[config.mk]
export PLATFORM = ihp-sg13g2
export DESIGN_NAME = bram_dump_uart
export DESIGN_NICKNAME = d
export VERILOG_FILES = /design/src/rtl/bram_dump_uart_pkg.sv /design/src/rtl/uart_tx_byte.sv /design/src/rtl/bram_dump_uart.sv
export SDC_FILE = /design/constraint.sdc
export NUM_CORES = 1
export LEC_CHECK = 0
export ABC_AREA = 1
export BUFFER_PORTS_ARGS = -buffer_cell sg13g2_buf_2
export CAP_MARGIN = 20
export CORE_UTILIZATION = 50
export CTS_BUF_LIST = sg13g2_buf_2
export CTS_CLUSTER_DIAMETER = 80
export DETAILED_ROUTE_END_ITERATION = 6
export PLACE_DENSITY = 0.77
export REMOVE_ABC_BUFFERS = 1
export SLEW_MARGIN = 20
export SYNTH_ARGS = -nofsm -noshare
export SYNTH_HDL_FRONTEND = slang
export SYNTH_SLANG_ARGS = --single-unit
[constraint.sdc]
create_clock -name clk -period 1.2 [get_ports clk]
set_clock_uncertainty 0.05 [all_clocks]
set_input_delay 0.18 -clock clk [delete_from_list [all_inputs] [get_ports clk]]
set_output_delay 0.18 -clock clk [all_outputs]
set_load 0.05 [all_outputs]
[src/rtl/bram_dump_uart_pkg.sv]
// Shared types and constants for the BRAM-to-UART dump path.
// Holds the dump FSM state type, UART frame constants and the sample sign-extension helper.
package bram_dump_uart_pkg;

    typedef enum logic [2:0] {
        StIdle,
        StHdr,
        StRdReq,
        StRdWait,
        StTxLo,
        StTxHi,
        StFin
    } dump_state_e;

    localparam logic [7:0]  SYNC_BYTE_DEFAULT = 8'hA5;
    localparam int unsigned UART_FRAME_BITS   = 10;
    localparam logic        UART_IDLE         = 1'b1;

    // Sign-extend the nb LSBs of raw to a full 16-bit word; bits above nb are discarded.
    function automatic logic [15:0] sext16(input logic [15:0] raw, input int unsigned nb);
        logic [15:0] mask;
        logic        sign;
        mask = 16'hFFFF << nb;
        sign = |(raw & (16'h0001 << (nb - 1)));
        return sign ? (raw | mask) : (raw & ~mask);
    endfunction

endpackage

[src/rtl/uart_tx_byte.sv]
// 8N1 UART byte transmitter with a registered line output.
// A new byte is accepted in the last cycle of the previous stop bit, so frames run back-to-back.
module uart_tx_byte
    import bram_dump_uart_pkg::*;
#(
    parameter int unsigned BAUD_DIV = 868
) (
    input  logic       clk,
    input  logic       i_rst,
    input  logic       i_valid,
    input  logic [7:0] i_byte,
    output logic       o_ready,
    output logic       o_tx,
    output logic       o_done
);

    localparam int unsigned NbBaud = (BAUD_DIV > 1) ? $clog2(BAUD_DIV) : 1;
    localparam logic [NbBaud-1:0] BaudLast = NbBaud'(BAUD_DIV - 1);
    localparam logic [3:0]        BitLast  = 4'(UART_FRAME_BITS - 1);

    logic [NbBaud-1:0]          baud_q, baud_d;
    logic [3:0]                 bit_q, bit_d;
    logic [UART_FRAME_BITS-1:0] frame_q, frame_d;
    logic                       tx_q, tx_d;
    logic                       busy_q, busy_d;
    logic                       bit_end;
    logic                       frame_end;

    always_comb begin
        bit_end   = busy_q && (baud_q == BaudLast);
        frame_end = bit_end && (bit_q == BitLast);
        o_done    = frame_end;
        o_ready   = !busy_q || frame_end;

        baud_d  = baud_q;
        bit_d   = bit_q;
        frame_d = frame_q;
        tx_d    = tx_q;
        busy_d  = busy_q;

        if (busy_q) begin
            if (bit_end) begin
                baud_d = '0;
                if (frame_end) begin
                    busy_d = 1'b0;
                    tx_d   = UART_IDLE;
                end else begin
                    bit_d   = bit_q + 4'd1;
                    // tx always mirrors frame[0]; shift in idle so the stop bit follows the data
                    frame_d = {UART_IDLE, frame_q[UART_FRAME_BITS-1:1]};
                    tx_d    = frame_q[1];
                end
            end else begin
                baud_d = baud_q + 1'b1;
            end
        end

        if (i_valid && o_ready) begin
            busy_d  = 1'b1;
            baud_d  = '0;
            bit_d   = '0;
            frame_d = {UART_IDLE, i_byte, 1'b0};
            tx_d    = 1'b0;
        end
    end

    always_ff @(posedge clk) begin
        if (i_rst) begin
            baud_q  <= '0;
            bit_q   <= '0;
            frame_q <= '1;
            tx_q    <= UART_IDLE;
            busy_q  <= 1'b0;
        end else begin
            baud_q  <= baud_d;
            bit_q   <= bit_d;
            frame_q <= frame_d;
            tx_q    <= tx_d;
            busy_q  <= busy_d;
        end
    end

    assign o_tx = tx_q;

endmodule

[src/rtl/bram_dump_uart.sv]
// Dumps N_SAMPLES BRAM words over UART: sync header, then each sample sign-extended to 16 bits,
// low byte first. Holds the dump FSM, the address counter and the sample high-byte register.
module bram_dump_uart
    import bram_dump_uart_pkg::*;
#(
    parameter int unsigned NB_ADDR   = 11,
    parameter int unsigned NB_DATA   = 32,
    parameter int unsigned NB_SAMPLE = 13,
    parameter int unsigned N_SAMPLES = 2048,
    parameter int unsigned BAUD_DIV  = 868,
    parameter logic [7:0]  SYNC_BYTE = SYNC_BYTE_DEFAULT
) (
    input  logic               clk,
    input  logic               i_rst,
    input  logic               i_start,
    output logic [NB_ADDR-1:0] o_read_addr,
    output logic               o_read_enable,
    input  logic [NB_DATA-1:0] i_read_data,
    output logic               o_tx,
    output logic               o_busy,
    output logic               o_done
);

    localparam logic [NB_ADDR-1:0] AddrLast = NB_ADDR'(N_SAMPLES - 1);

    dump_state_e        state_q, state_d;
    logic [NB_ADDR-1:0] addr_q, addr_d;
    logic [NB_ADDR-1:0] rd_addr_q, rd_addr_d;
    logic               rd_en_q, rd_en_d;
    logic               busy_q, busy_d;
    logic               done_q, done_d;
    logic [7:0]         sample_hi_q, sample_hi_d;

    logic               tx_valid;
    logic [7:0]         tx_byte;
    logic               tx_done;
    logic               unused_tx_ready;
    logic               unused_read_bits;
    logic [15:0]        sample_ext;

    assign unused_read_bits = ^i_read_data[NB_DATA-1:NB_SAMPLE];
    assign sample_ext       = sext16(16'(i_read_data[NB_SAMPLE-1:0]), NB_SAMPLE);

    always_comb begin
        state_d     = state_q;
        addr_d      = addr_q;
        rd_addr_d   = rd_addr_q;
        rd_en_d     = 1'b0;
        busy_d      = busy_q;
        done_d      = 1'b0;
        sample_hi_d = sample_hi_q;
        tx_valid    = 1'b0;
        tx_byte     = 8'h00;

        case (state_q)
            StIdle: begin
                // Header is handed to the transmitter on the accepting edge so its start bit
                // appears on the line the very next cycle.
                if (i_start) begin
                    tx_valid = 1'b1;
                    tx_byte  = SYNC_BYTE;
                    addr_d   = '0;
                    busy_d   = 1'b1;
                    state_d  = StHdr;
                end
            end
            StHdr: begin
                if (tx_done) begin
                    rd_en_d   = 1'b1;
                    rd_addr_d = addr_q;
                    state_d   = StRdReq;
                end
            end
            StRdReq: begin
                state_d = StRdWait;
            end
            StRdWait: begin
                sample_hi_d = sample_ext[15:8];
                tx_valid    = 1'b1;
                tx_byte     = sample_ext[7:0];
                state_d     = StTxLo;
            end
            StTxLo: begin
                if (tx_done) begin
                    tx_valid = 1'b1;
                    tx_byte  = sample_hi_q;
                    state_d  = StTxHi;
                end
            end
            StTxHi: begin
                if (tx_done) begin
                    if (addr_q == AddrLast) begin
                        done_d  = 1'b1;
                        busy_d  = 1'b0;
                        state_d = StFin;
                    end else begin
                        addr_d    = addr_q + 1'b1;
                        rd_en_d   = 1'b1;
                        rd_addr_d = addr_q + 1'b1;
                        state_d   = StRdReq;
                    end
                end
            end
            StFin: begin
                state_d = StIdle;
            end
            default: begin
                state_d = StIdle;
            end
        endcase
    end

    always_ff @(posedge clk) begin
        if (i_rst) begin
            state_q     <= StIdle;
            addr_q      <= '0;
            rd_addr_q   <= '0;
            rd_en_q     <= 1'b0;
            busy_q      <= 1'b0;
            done_q      <= 1'b0;
            sample_hi_q <= 8'h00;
        end else begin
            state_q     <= state_d;
            addr_q      <= addr_d;
            rd_addr_q   <= rd_addr_d;
            rd_en_q     <= rd_en_d;
            busy_q      <= busy_d;
            done_q      <= done_d;
            sample_hi_q <= sample_hi_d;
        end
    end

    uart_tx_byte #(
        .BAUD_DIV(BAUD_DIV)
    ) u_uart_tx (
        .clk    (clk),
        .i_rst  (i_rst),
        .i_valid(tx_valid),
        .i_byte (tx_byte),
        .o_ready(unused_tx_ready),
        .o_tx   (o_tx),
        .o_done (tx_done)
    );

    assign o_read_addr   = rd_addr_q;
    assign o_read_enable = rd_en_q;
    assign o_busy        = busy_q;
    assign o_done        = done_q;

endmodule

# ---- Yosys cells after proc, flatten, opt, wreduce, memory -nomap -nowiden
# Index checks and enable logic that the tools add are counted.
dict set report word_totals {
  regBits 61
  latch_bits 0
  mem_bits_rw 0
  rom_bits 0
  elab_cells 91
  memories 0
}
dict set report classes {
  add_sub_neg 3
  n_mul 0
  div_mod_pow 0
  n_lt_le_gt_ge 0
  eq_ne 15
  shift 0
  n_mux 40
  n_bitwise 2
  n_reduce_logical 19
}
# operator count
set ops {}
lappend ops {{11-bit two-way mux} 4}
lappend ops {{11-bit case mux with 2 select lines} 2}
lappend ops {{9-bit two-way mux} 4}
lappend ops {{8-bit case mux with 3 select lines} 1}
lappend ops {{3-bit case mux with 6 select lines} 1}
lappend ops {{1-bit two-way mux} 16}
lappend ops {{16-bit two-way mux} 1}
lappend ops {{8-bit two-way mux} 2}
lappend ops {{4-bit AND reduction} 4}
lappend ops {{3-bit two-way mux} 5}
lappend ops {{2-bit inequality test, second input constant} 6}
lappend ops {{11-bit by 1-bit adder with 11-bit output, second input constant} 1}
lappend ops {{11-bit equality test, second input constant} 1}
lappend ops {{10-bit by 1-bit adder with 10-bit output, second input constant} 1}
lappend ops {{10-bit equality test, second input constant} 1}
lappend ops {{10-bit two-way mux} 1}
lappend ops {{2-bit nonzero test} 4}
lappend ops {{3-bit by 2-bit equality test with 1-bit output, second input constant} 2}
lappend ops {{3-bit equality test, second input constant} 2}
lappend ops {{3-bit AND reduction} 2}
lappend ops {{4-bit by 1-bit adder with 4-bit output, second input constant} 1}
lappend ops {{4-bit equality test, second input constant} 1}
lappend ops {{1-bit case mux with 2 select lines} 2}
lappend ops {{3-bit by 1-bit equality test with 1-bit output, second input constant} 1}
lappend ops {{other kinds (10)} 13}

# ---- Longest topological paths before layout
# Gate-level depths: netlist of run 1.
dict set report depth {
  ltp_word 8
  mapped_depth 12
  depth_no_buf 12
}

# ---- Hierarchy
# A second synthesis of run 1 with hierarchy kept.
dict set report unflattened {
  hier_cells 450
  hier_area_um2 6060.0
}
# mod n_inst cells_per_inst area_per_inst_um2 seq_area_each_um2
set by_module_without_submodules {}
lappend by_module_without_submodules {bram_dump_uart 1 275 3608.8 1616.6}
lappend by_module_without_submodules {uart_tx_byte 1 175 2451.2 1175.7}

# ---- Worst setup path after synthesis of run 1
# Ideal clock, no wire load.
dict set report synth_timing {
  path_type {reg2reg}
  startpoint {register addr_q[0]}
  endpoint {register rd_addr_q[8] (netlist: o_read_addr[8])}
  setup_time_ns 0.120
  arrival_ns 1.139
  slack_ns -0.108
  stages_incl_launch_ff 11
  path_buffers 1
  period_less_slack_ns 1.308
  path_cell_list {dfrbpq_1 > nand2_2 > nor3_2 > nand4_1 > nor3_2 > nand3_1 > nor2_2 > nor2b_2 > buf_8 > nand2_2 > nor2b_2}
}
dict set report synth_between {
  elab_chain_cells 4
  elab_cells_between_ends 7
}
# item line_no
set synth_rtl {}
lappend synth_rtl {{from (decl)} bram_dump_uart.sv:27} ;# logic [NB_ADDR-1:0] addr_q, addr_d;
lappend synth_rtl {{from (signal assigned)} bram_dump_uart.sv:124} ;# addr_q <= addr_d;
lappend synth_rtl {{11-bit by 1-bit adder with 11-bit output} bram_dump_uart.sv:99} ;# rd_addr_d = addr_q + 1'b1;
lappend synth_rtl {{11-bit two-way mux} bram_dump_uart.sv:92} ;# if (addr_q == AddrLast) begin
lappend synth_rtl {{11-bit two-way mux} bram_dump_uart.sv:91} ;# if (tx_done) begin
lappend synth_rtl {{11-bit case mux with 2 select lines} bram_dump_uart.sv:55} ;# case (state_q)
lappend synth_rtl {{to (signal assigned)} bram_dump_uart.sv:125} ;# rd_addr_q <= rd_addr_d;
lappend synth_rtl {{to (decl)} bram_dump_uart.sv:28} ;# logic [NB_ADDR-1:0] rd_addr_q, rd_addr_d;
# Parallel ways exist; a longest one is shown, timed or not. The select of a mux whose other input is x is not followed.
# A chain may end at the register's enable or synchronous reset.

# ---- Final worst setup path of run 1
dict set report layout_timing {
  startpoint {register addr_q[1]}
  endpoint {register addr_q[2]}
}
dict set report layout_between {
  elab_chain_cells 4
  elab_cells_between_ends 7
}
# item line_no
set layout_rtl {}
lappend layout_rtl {{11-bit by 1-bit adder with 11-bit output} bram_dump_uart.sv:97} ;# addr_d = addr_q + 1'b1;
lappend layout_rtl {{11-bit two-way mux} bram_dump_uart.sv:92}
lappend layout_rtl {{11-bit two-way mux} bram_dump_uart.sv:91}
lappend layout_rtl {{11-bit case mux with 2 select lines} bram_dump_uart.sv:55}
# Parallel ways exist; a longest one is shown, timed or not. The select of a mux whose other input is x is not followed.

==> results of run 1 <==
-- cells by family (layout without fill, tap and decap cells) --
family / after synthesis / in the layout / synth area share (%)
and+or+nand+nor: 253 / 253 / 36.7
xor gates and xnor gates: 2 / 2 / 0.502
other: 1 / 57 / 0.125
DFF: 57 / 57 / 48.3
AOI/OAI and AO/OA: 45 / 45 / 7.28
buffers and inverters: 66 / 251 / 7.12
-- through the flow --
stage          instances  TNS (ns)  setup slack [ns]  util [%]
6_report             665     -9.18            -0.272      72.8
5_1_grt              665    -14.80            -0.388      72.8
4_1_cts              657     -6.74            -0.230      70.2
3_5_place_dp         614     -7.15            -0.214      64.3
3_3_place_gp         614     -4.63            -0.146      64.3
2_1_floorplan        469     -8.54            -0.312         -
-- worst min-delay path, cell delays in order --
cell and delay, ns:
buf_2 0.06, o21ai_1 0.10, a21oi_1 0.03
-- metal layers --
metal	vias to the layer above	global-route usage, %	wire, µm
Metal5	-	0	0
Metal4	0	0.300	796
Metal3	128	12.2	4800
Metal2	1493	24.0	6970
Metal1	1829	-	-
-- area by class of cell --
cell class / count / area (µm²) / share of cell area, %
Multi-Input combinational cell: 300 / 2910 / 35.3
Sequential cell: 57 / 2800 / 33.9
Timing Repair Buffer: 172 / 1600 / 19.4
Tie cell: 57 / 414 / 5.01
Inverter: 55 / 330 / 4.00
Clock buffer: 17 / 154 / 1.87
Clock inverter: 7 / 38.1 / 0.462
-- what timing repair did --
item / in CTS / in global routing
gates cloned: 0 / 0
hold endpoints to repair: 1 / 4
hold buffers: 1 / 3
setup endpoints to repair: 50 / 52
gates resized for setup: 73 / 45
pin swaps: 26 / 25
setup buffers: 22 / 9
-- path summary, 6_finish.rpt --
kind	start	to	slack [ns]	cells past startpoint
min reg2reg	sample_hi_q[2]	sample_hi_q[2]	0.25	2
min	i_read_data[8]	sample_hi_q[0]	0.03	3
max	addr_q[1]	addr_q[2]	-0.27	12
max reg2reg	addr_q[1]	addr_q[2]	-0.27	12
-- power by group through the flow --
stage	combinational, mW	sequential (mW)	clock, mW
floorplan	0.719	3.12	0
finish	1.66	3.08	0.764
detailed placement	1.29	3.10	0
global placement	1.24	3.09	0
CTS	1.47	3.06	0.783
global route	1.83	3.09	0.884
-- cells in the final DEF, fill, tap and decap left out, types with 28 or more instances in the layout --
master,n
nand2_2,28
nor2_2,32
buf_1,99
nand2_1,51
dfrbpq_1,53
buf_2,69
tiehi,57
nor2_1,48
inv_1,49
nand3_1,28
-- registers in the layout (all words and copies together), names as in the netlist --
signal / count
sample_hi_q: 5
state_q: 3
o_read_enable: 1
u_uart_tx.o_tx: 1
u_uart_tx.frame_q: 8
o_done: 1
addr_q: 11
u_uart_tx.baud_q: 10
u_uart_tx.bit_q: 4
u_uart_tx.busy_q: 1
o_read_addr: 11
o_busy: 1
==> results.sh, run 1 <==
export IMPL_run_status="finished, violations left"
export IMPL_violations="fanout limit, setup timing"
export IMPL_slowest_delay_ns=0.20
export IMPL_powerDensity_mw_per_mm2=667
export IMPL_synth_main_ff_cell="dfrbpq_1"
export IMPL_viasPerCell=5.19
export IMPL_crit_required_ns=1.37
export IMPL_drv_fanout=1
export IMPL_fp_dieH_um=143
export IMPL_period_share_pct=123
export IMPL_layout_setup_ws_ns=-0.272
export IMPL_grt_pass1_wl_um=20100
export IMPL_dp_hpwl_um=8630
export IMPL_synth_cell_area_mm2=0.00578
export IMPL_avgSynthCellArea_um2=13.6
export IMPL_yosys_warnings=1
export IMPL_fin_nets=695
export IMPL_ios=50
export IMPL_total_power_mw=5.50
export IMPL_seqPwrFrac_pct=55.9
export IMPL_ys_top_cells_by_count="nand2_1, nor2_1, dfrbpq_1"
export IMPL_synth_top_area_share_pct=48.3
export IMPL_vias=3450
export IMPL_intPower_mw=3.99
export IMPL_clk_latency_ns=0.33
export IMPL_cp_top_family="simple AND/OR/NAND/NOR gates"
export IMPL_initial_utilization_pct=51.1
export IMPL_core_area_mm2=0.0113
export IMPL_die_width_um=143
export IMPL_drt_iter0_markers=210
export IMPL_finalSetupViolCount=51
export IMPL_maxCapViolCount=0
export IMPL_worstMarginPinSlew_ns=0.232
export IMPL_rsz0062_at_grt="yes"
export IMPL_grt_max_degree=17
export IMPL_stdcell_area_mm2=0.00825
export IMPL_post_drt_wl_per_cell_um=18.9
export IMPL_ys_ff_latch=57
export IMPL_grt_antenna_before_repair=0
export IMPL_port_buffers=30
export IMPL_hp_class="input pin to register"
export IMPL_htreeDepth=4
export IMPL_crit_chain="nand2_2 > nor3_2 > nand4_1 > nor3_2 > buf_1 > nand4_1 > buf_2 > nand2_2 > inv_4 > buf_8 > nor2_1 > nor2_2"
export IMPL_max_freq_ghz=0.679
export IMPL_cts_buffer_depth=2
export IMPL_ys_seq_area_share_pct=48.3
export IMPL_tapCellCount=0
export IMPL_postRouteAntennaNets=0
export IMPL_drt_total_wl_um=12600
export IMPL_numCtsBuffers=17
export IMPL_path_class="register to register"
export IMPL_synthCells=424
export IMPL_p_leak_nw=242
export IMPL_synthTopCellsByArea="dfrbpq_1, nand2_1, nor2_1"
export IMPL_diodes=0
export IMPL_pwr_share_clk_pct=13.9
export IMPL_route_detailed_drc=0
export IMPL_grt_pass1_vias=3436
export IMPL_rows=28
export IMPL_whs_ns=0.0252
export IMPL_pwr_share_comb_pct=30.2
export IMPL_clk_pin_slew_worst_paths_ns=0.06
export IMPL_ys_types=28
export IMPL_hold_viol=0
export IMPL_worstPathArrival_ns=1.64
export IMPL_grt_overflow_total=0
export IMPL_swShare_pct=27.5
export IMPL_power_switching_mw=1.51
export IMPL_path_max_fanout=7
export IMPL_track_usage_pct=8.78
export IMPL_startpoint_type="register"
export IMPL_post_route_min_period_ns=1.47
export IMPL_path_buf_inv=4
export IMPL_ir_drop_mv=8.33
export IMPL_cts_tree="done"
export IMPL_dr_pass1_iters=4
export IMPL_root_buffer="buf_2"
export IMPL_layout_drive_gt1_share_pct=29.0
export IMPL_syn2layout_area_growth_pct=42.6
export IMPL_critPathSlowestCell="dfrbpq_2"
export IMPL_slew_violations=0
export IMPL_slew_headroom_pct=90.7
export IMPL_dieArea_mm2=0.0203
export IMPL_endpoint_kind="register"
export IMPL_gp_congestion=0.473
export IMPL_synth_area_leader_cell="dfrbpq_1"
export IMPL_fillers=535
export IMPL_cts_sinks=57
export IMPL_placed_area_mm2=0.00728
(Power assumes the default switching activity.)
==> inputs of run 2 (changes only) <==
--- a/config.mk
+++ b/config.mk
@@ -12,9 +12,10 @@
 export CTS_BUF_LIST = sg13g2_buf_2
 export CTS_CLUSTER_DIAMETER = 80
 export DETAILED_ROUTE_END_ITERATION = 6
-export PLACE_DENSITY = 0.77
+export PLACE_DENSITY = 0.74
 export REMOVE_ABC_BUFFERS = 1
 export SLEW_MARGIN = 20
 export SYNTH_ARGS = -nofsm -noshare
 export SYNTH_HDL_FRONTEND = slang
 export SYNTH_SLANG_ARGS = --single-unit
+export TNS_END_PERCENT = 1
==> constraint.sdc (replaced) <==
create_clock -name clk -period 1.81 [get_ports clk]
set_clock_uncertainty 0.05 [all_clocks]
set_input_delay 0.2715 -clock clk [delete_from_list [all_inputs] [get_ports clk]]
set_output_delay 0.2715 -clock clk [all_outputs]
set_load 0.05 [all_outputs]
==> run 2 against run 1 <==
Total power is 42% lower. Largest power group unchanged. Maximum frequency down 12%. Wire length down 23%. The flow finishes with violations (fanout limit). Worst hold slack improved by 0.084 ns. Highest routed layer is now Metal5. Critical endpoint is now addr_q[7]. Critical path type unchanged.
==> results.sh, run 2 (same netlist as run 1, synthesis figures left out) <==
export IMPL_run_status="finished, violations left"
export IMPL_violations="fanout limit"
export IMPL_dr_pass1_iters=4
export IMPL_fillers=665
export IMPL_ios=50
export IMPL_post_drt_wl_per_cell_um=17.6
export IMPL_postCtsHoldBufs=0
export IMPL_drv_fanout=1
export IMPL_powerDensity_mw_per_mm2=477
export IMPL_endpoint_kind="register"
export IMPL_tapCellCount=0
export IMPL_rrSetupSlack_ns=0.14
export IMPL_die_width_um=143
export IMPL_dp_hpwl_um=7470
export IMPL_postRouteAntennaNets=0
export IMPL_cts_buffer_depth=2
export IMPL_slew_headroom_pct=89.9
export IMPL_hold_viol=0
export IMPL_gp_congestion=0.486
export IMPL_grt_overflow_total=0
export IMPL_slew_violations=0
export IMPL_worstPathArrival_ns=1.81
export IMPL_fin_cells=548
export IMPL_fin_nets=578
export IMPL_clk_latency_ns=0.32
export IMPL_drt_iter0_markers=187
export IMPL_finalSetupViolCount=0
export IMPL_maxCapViolCount=0
export IMPL_syn2layout_area_growth_pct=16.4
export IMPL_dr_wl_metal4_um=260
export IMPL_htreeDepth=4
export IMPL_path_class="register to register"
export IMPL_layout_drive_gt1_share_pct=12.6
export IMPL_p_leak_nw=303
export IMPL_crit_required_ns=1.95
export IMPL_startpoint_type="register"
export IMPL_route_detailed_drc=0
export IMPL_root_buffer="buf_2"
export IMPL_track_usage_pct=7.10
export IMPL_wl_metal2_um=5050
export IMPL_path_max_fanout=8
export IMPL_viasPerCell=5.28
export IMPL_rows=28
export IMPL_initial_utilization_pct=51.1
export IMPL_cts_sinks=57
export IMPL_worstHoldStart="i_rst"
export IMPL_post_route_min_period_ns=1.67
export IMPL_final_cell_mix="nand2_1, nor2_1, inv_1, dfrbpq_1, tiehi"
export IMPL_ir_drop_mv=3.84
export IMPL_routed_top_layer="Metal5"
export IMPL_numCtsBuffers=17
export IMPL_max_freq_ghz=0.599
export IMPL_cp_startpoint="addr_q[0]"
export IMPL_port_buffers=30
export IMPL_setup_tns_ns=0
export IMPL_grt_pass1_vias=2987
export IMPL_diodes=0
export IMPL_period_share_pct=92.2
export IMPL_core_area_mm2=0.0113
export IMPL_dr_wl_metal3_um=4340
export IMPL_grt_max_degree=17
export IMPL_placedCellCount=520
export IMPL_fp_dieH_um=143
export IMPL_worstMarginPinSlew_ns=0.253
export IMPL_grt_antenna_before_repair=0
export IMPL_drt_total_wl_um=9660
export IMPL_hp_class="input pin to register"
export IMPL_rsz0062_at_grt="no"
export IMPL_dieArea_mm2=0.0203
export IMPL_grt_pass1_wl_um=16300
export IMPL_r2r_start="addr_q[0]"
export IMPL_cts_tree="done"
export IMPL_clk_pin_slew_worst_paths_ns=0.06
export IMPL_vias=2896
run 2: cell types whose count changed in the layout (fill, tap and decap cells not counted), moves of 13 or more:
cell     before  now
buf_2        69   48
nor3_2       17    4
nand2_2      28    4
nor3_1       14   27
nor2_2       32    5
nand2_1      51   75
nor2_1       48   75
buf_1        99   24
run 2: what timing repair did:
action	4_1_cts	5_1_grt
setup endpoints to repair	0	15
setup buffers	0	4
resized for setup	0	2
run 2: layout make-up:
class	instances	area, µm²	share of cell area, %
Inverter	55	308	4.58
Sequential cell	57	2790	41.5
Tie cell	57	414	6.14
Timing Repair Buffer	55	455	6.76
Multi-Input combinational cell	300	2570	38.2
Clock inverter	7	38.1	0.566
Clock buffer	17	154	2.29
run 2: power by group:
part,internal [mW],switching (mW)
Sequential,1.95,0.108
Clock,0.193,0.297
Combinational,0.246,0.421
Total,2.39,0.827
run 2: worst max-delay path, cell delays in order (launching register included):
cell,delay [ns]
dfrbpq_1,0.25
nand2_2,0.08
nor3_2,0.16
nand4_1,0.19
nor3_2,0.18
nand4_1,0.17
buf_1,0.12
buf_1,0.15
nand3b_1,0.08
nand2_1,0.06
nor2_1,0.06
run 2: path summary, 6_finish.rpt:
check                                       endpoint  cells past startpoint
worst min register to register        sample_hi_q[2]                      2
worst max register to register             addr_q[7]                     10
worst max-delay path                       addr_q[7]                     10
worst min-delay path            u_uart_tx.frame_q[5]                      3
run 2: per-stage QoR:
step / setup WS, ns / hold WS, ns / power (mW) / utilization, % / area (µm²)
floorplan: 0.298 / 0.217 / 2.55 / - / 6090
global placement: 0.242 / 0.228 / 2.71 / 57.5 / 6510
detailed placement: 0.169 / 0.239 / 2.74 / 57.5 / 6510
CTS: 0.132 / 0.0949 / 3.22 / 59.2 / 6700
global route: 0.000493 / 0.0595 / 3.41 / 59.4 / 6740
finish: 0.141 / 0.109 / 3.21 / 59.4 / 6740
run 2: routing by layer:
| layer | up-vias | GRT usage (%) |
|---|---|---|
| Metal5 | - | 0 |
| Metal2 | 1252 | 18.0 |
| Metal1 | 1588 | - |
| Metal3 | 52 | 11.1 |
| Metal4 | 4 | 0 |
==> inputs of run 3 (changes only) <==
--- a/config.mk
+++ b/config.mk
@@ -8,12 +8,13 @@
 export ABC_AREA = 1
 export BUFFER_PORTS_ARGS = -buffer_cell sg13g2_buf_2
 export CAP_MARGIN = 20
-export CORE_UTILIZATION = 50
+export CORE_UTILIZATION = 35
 export CTS_BUF_LIST = sg13g2_buf_2
 export CTS_CLUSTER_DIAMETER = 80
 export DETAILED_ROUTE_END_ITERATION = 6
-export PLACE_DENSITY = 0.74
+export PLACE_DENSITY = 0.56
 export REMOVE_ABC_BUFFERS = 1
+export SKIP_LAST_GASP = 1
 export SLEW_MARGIN = 20
 export SYNTH_ARGS = -nofsm -noshare
 export SYNTH_HDL_FRONTEND = slang
==> run 3 against run 2 <==
The flow still finishes with violations (fanout limit). Via count down 2.7%. Setup slack better by 0.11 ns. Flip-flop and latch count unchanged. Critical endpoint is now addr_q[2].
==> results.sh, run 3 (same netlist as run 1, synthesis figures left out) <==
export IMPL_run_status="finished, violations left"
export IMPL_violations="fanout limit"
export IMPL_hold_viol=0
export IMPL_viasPerCell=5.14
export IMPL_max_freq_ghz=0.641
export IMPL_grt_pass1_vias=2921
export IMPL_dieArea_mm2=0.0268
export IMPL_tapCellCount=0
export IMPL_post_route_min_period_ns=1.56
export IMPL_period_share_pct=86.1
export IMPL_path_max_fanout=7
export IMPL_initial_utilization_pct=36.2
export IMPL_p_leak_nw=583
export IMPL_hp_class="input pin to register"
export IMPL_dr_pass1_iters=4
export IMPL_powerDensity_mw_per_mm2=478
export IMPL_cts_buffer_depth=2
export IMPL_diodes=0
export IMPL_drt_total_wl_um=10000
export IMPL_fp_dieH_um=164
export IMPL_slew_violations=0
export IMPL_startpoint_type="register"
export IMPL_setup_tns_ns=0
export IMPL_maxCapViolCount=0
export IMPL_grt_pass1_wl_um=16600
export IMPL_min_delay_path_depth=2
export IMPL_ios=50
export IMPL_layout_drive_gt1_share_pct=12.4
export IMPL_dp_hpwl_um=7770
export IMPL_grt_antenna_before_repair=0
export IMPL_worstMarginPinSlew_ns=0.281
export IMPL_postRouteAntennaNets=0
export IMPL_postCtsHoldBufs=0
export IMPL_slowest_delay_ns=0.23
export IMPL_worstPathArrival_ns=1.70
export IMPL_post_drt_wl_per_cell_um=18.3
export IMPL_final_cell_mix="nand2_1, nor2_1, inv_1"
export IMPL_grt_overflow_total=0
export IMPL_wl_metal2_um=5150
export IMPL_cp_top_family="simple AND/OR/NAND/NOR gates"
export IMPL_path_class="register to register"
export IMPL_cts_tree="done"
export IMPL_track_usage_pct=5.52
export IMPL_slew_headroom_pct=88.8
export IMPL_grt_max_degree=17
export IMPL_drv_fanout=1
export IMPL_layout_setup_ws_ns=0.251
export IMPL_die_width_um=164
export IMPL_rrSetupSlack_ns=0.25
export IMPL_dr_wl_metal4_um=131
export IMPL_clk_latency_ns=0.31
export IMPL_ir_drop_mv=3.81
export IMPL_path_buf_inv=5
export IMPL_drt_iter0_markers=112
export IMPL_fin_cells=548
export IMPL_htreeDepth=4
export IMPL_crit_chain="inv_1 > nor2_1 > inv_1 > nor2_2 > a21oi_1 > inv_1 > nand2_1 > inv_2 > buf_1 > nor2_1 > nor2_1"
export IMPL_root_buffer="buf_2"
export IMPL_finalSetupViolCount=0
export IMPL_r2r_cells=11
export IMPL_cp_depth=11
export IMPL_cts_resized=0
export IMPL_rsz0062_at_grt="no"
export IMPL_clk_pin_slew_worst_paths_ns=0.06
export IMPL_numCtsBuffers=17
export IMPL_dr_wl_metal3_um=4740
export IMPL_fillers=1079
export IMPL_postCtsSetupRepairBufs=0
export IMPL_finish_utilization_pct=42.1
export IMPL_vias=2819
export IMPL_dp_slack_ns=0.256
export IMPL_crit_required_ns=1.95
export IMPL_rows=33
export IMPL_core_area_mm2=0.0160
export IMPL_critPathSlowestCell="dfrbpq_1"
export IMPL_route_detailed_drc=0
export IMPL_gp_congestion=0.480
export IMPL_cts_sinks=57
export IMPL_fin_nets=578
export IMPL_placedCellCount=524
export IMPL_endpoint_kind="register"
export IMPL_syn2layout_area_growth_pct=16.4
export IMPL_port_buffers=30
run 3: cell count changes in the layout (fill, tap and decap cells not counted):
cell and delta:
inv_1 +1, inv_2 -1
run 3: per-layer routing:
metal	vias up	part of all wire [%]	GRT usage, %
Metal2	1196	51	12.7
Metal4	0	1.3	0
Metal3	30	47	9.65
Metal5	-	0	0
Metal1	1593	-	-
run 3: per-stage QoR:
step	total power, mW	instance area (µm²)	hold slack (ns)
3_3_place_gp	2.73	6540	0.229
3_5_place_dp	2.74	6540	0.233
5_1_grt	3.42	6730	0.0539
4_1_cts	3.25	6730	0.0799
6_report	3.22	6730	0.107
2_1_floorplan	2.55	6090	0.217
run 3: worst paths after layout:
path,startpoint,endpoint
max,state_q[0],addr_q[2]
max reg2reg,state_q[0],addr_q[2]
min reg2reg,sample_hi_q[2],sample_hi_q[2]
min,i_rst,o_read_enable
run 3: area by class of cell:
class	instances	area [µm²]	area share, %
Clock inverter	7	38.1	0.566
Clock buffer	17	154	2.29
Timing Repair Buffer	55	455	6.76
Inverter	55	307	4.55
Sequential cell	57	2790	41.5
Tie cell	57	414	6.14
Multi-Input combinational cell	300	2570	38.2
run 3: where the power goes:
group	internal [mW]	total, mW	switching, mW
registers	1.95	2.05	0.106
clock network	0.193	0.503	0.310
logic	0.247	0.663	0.416
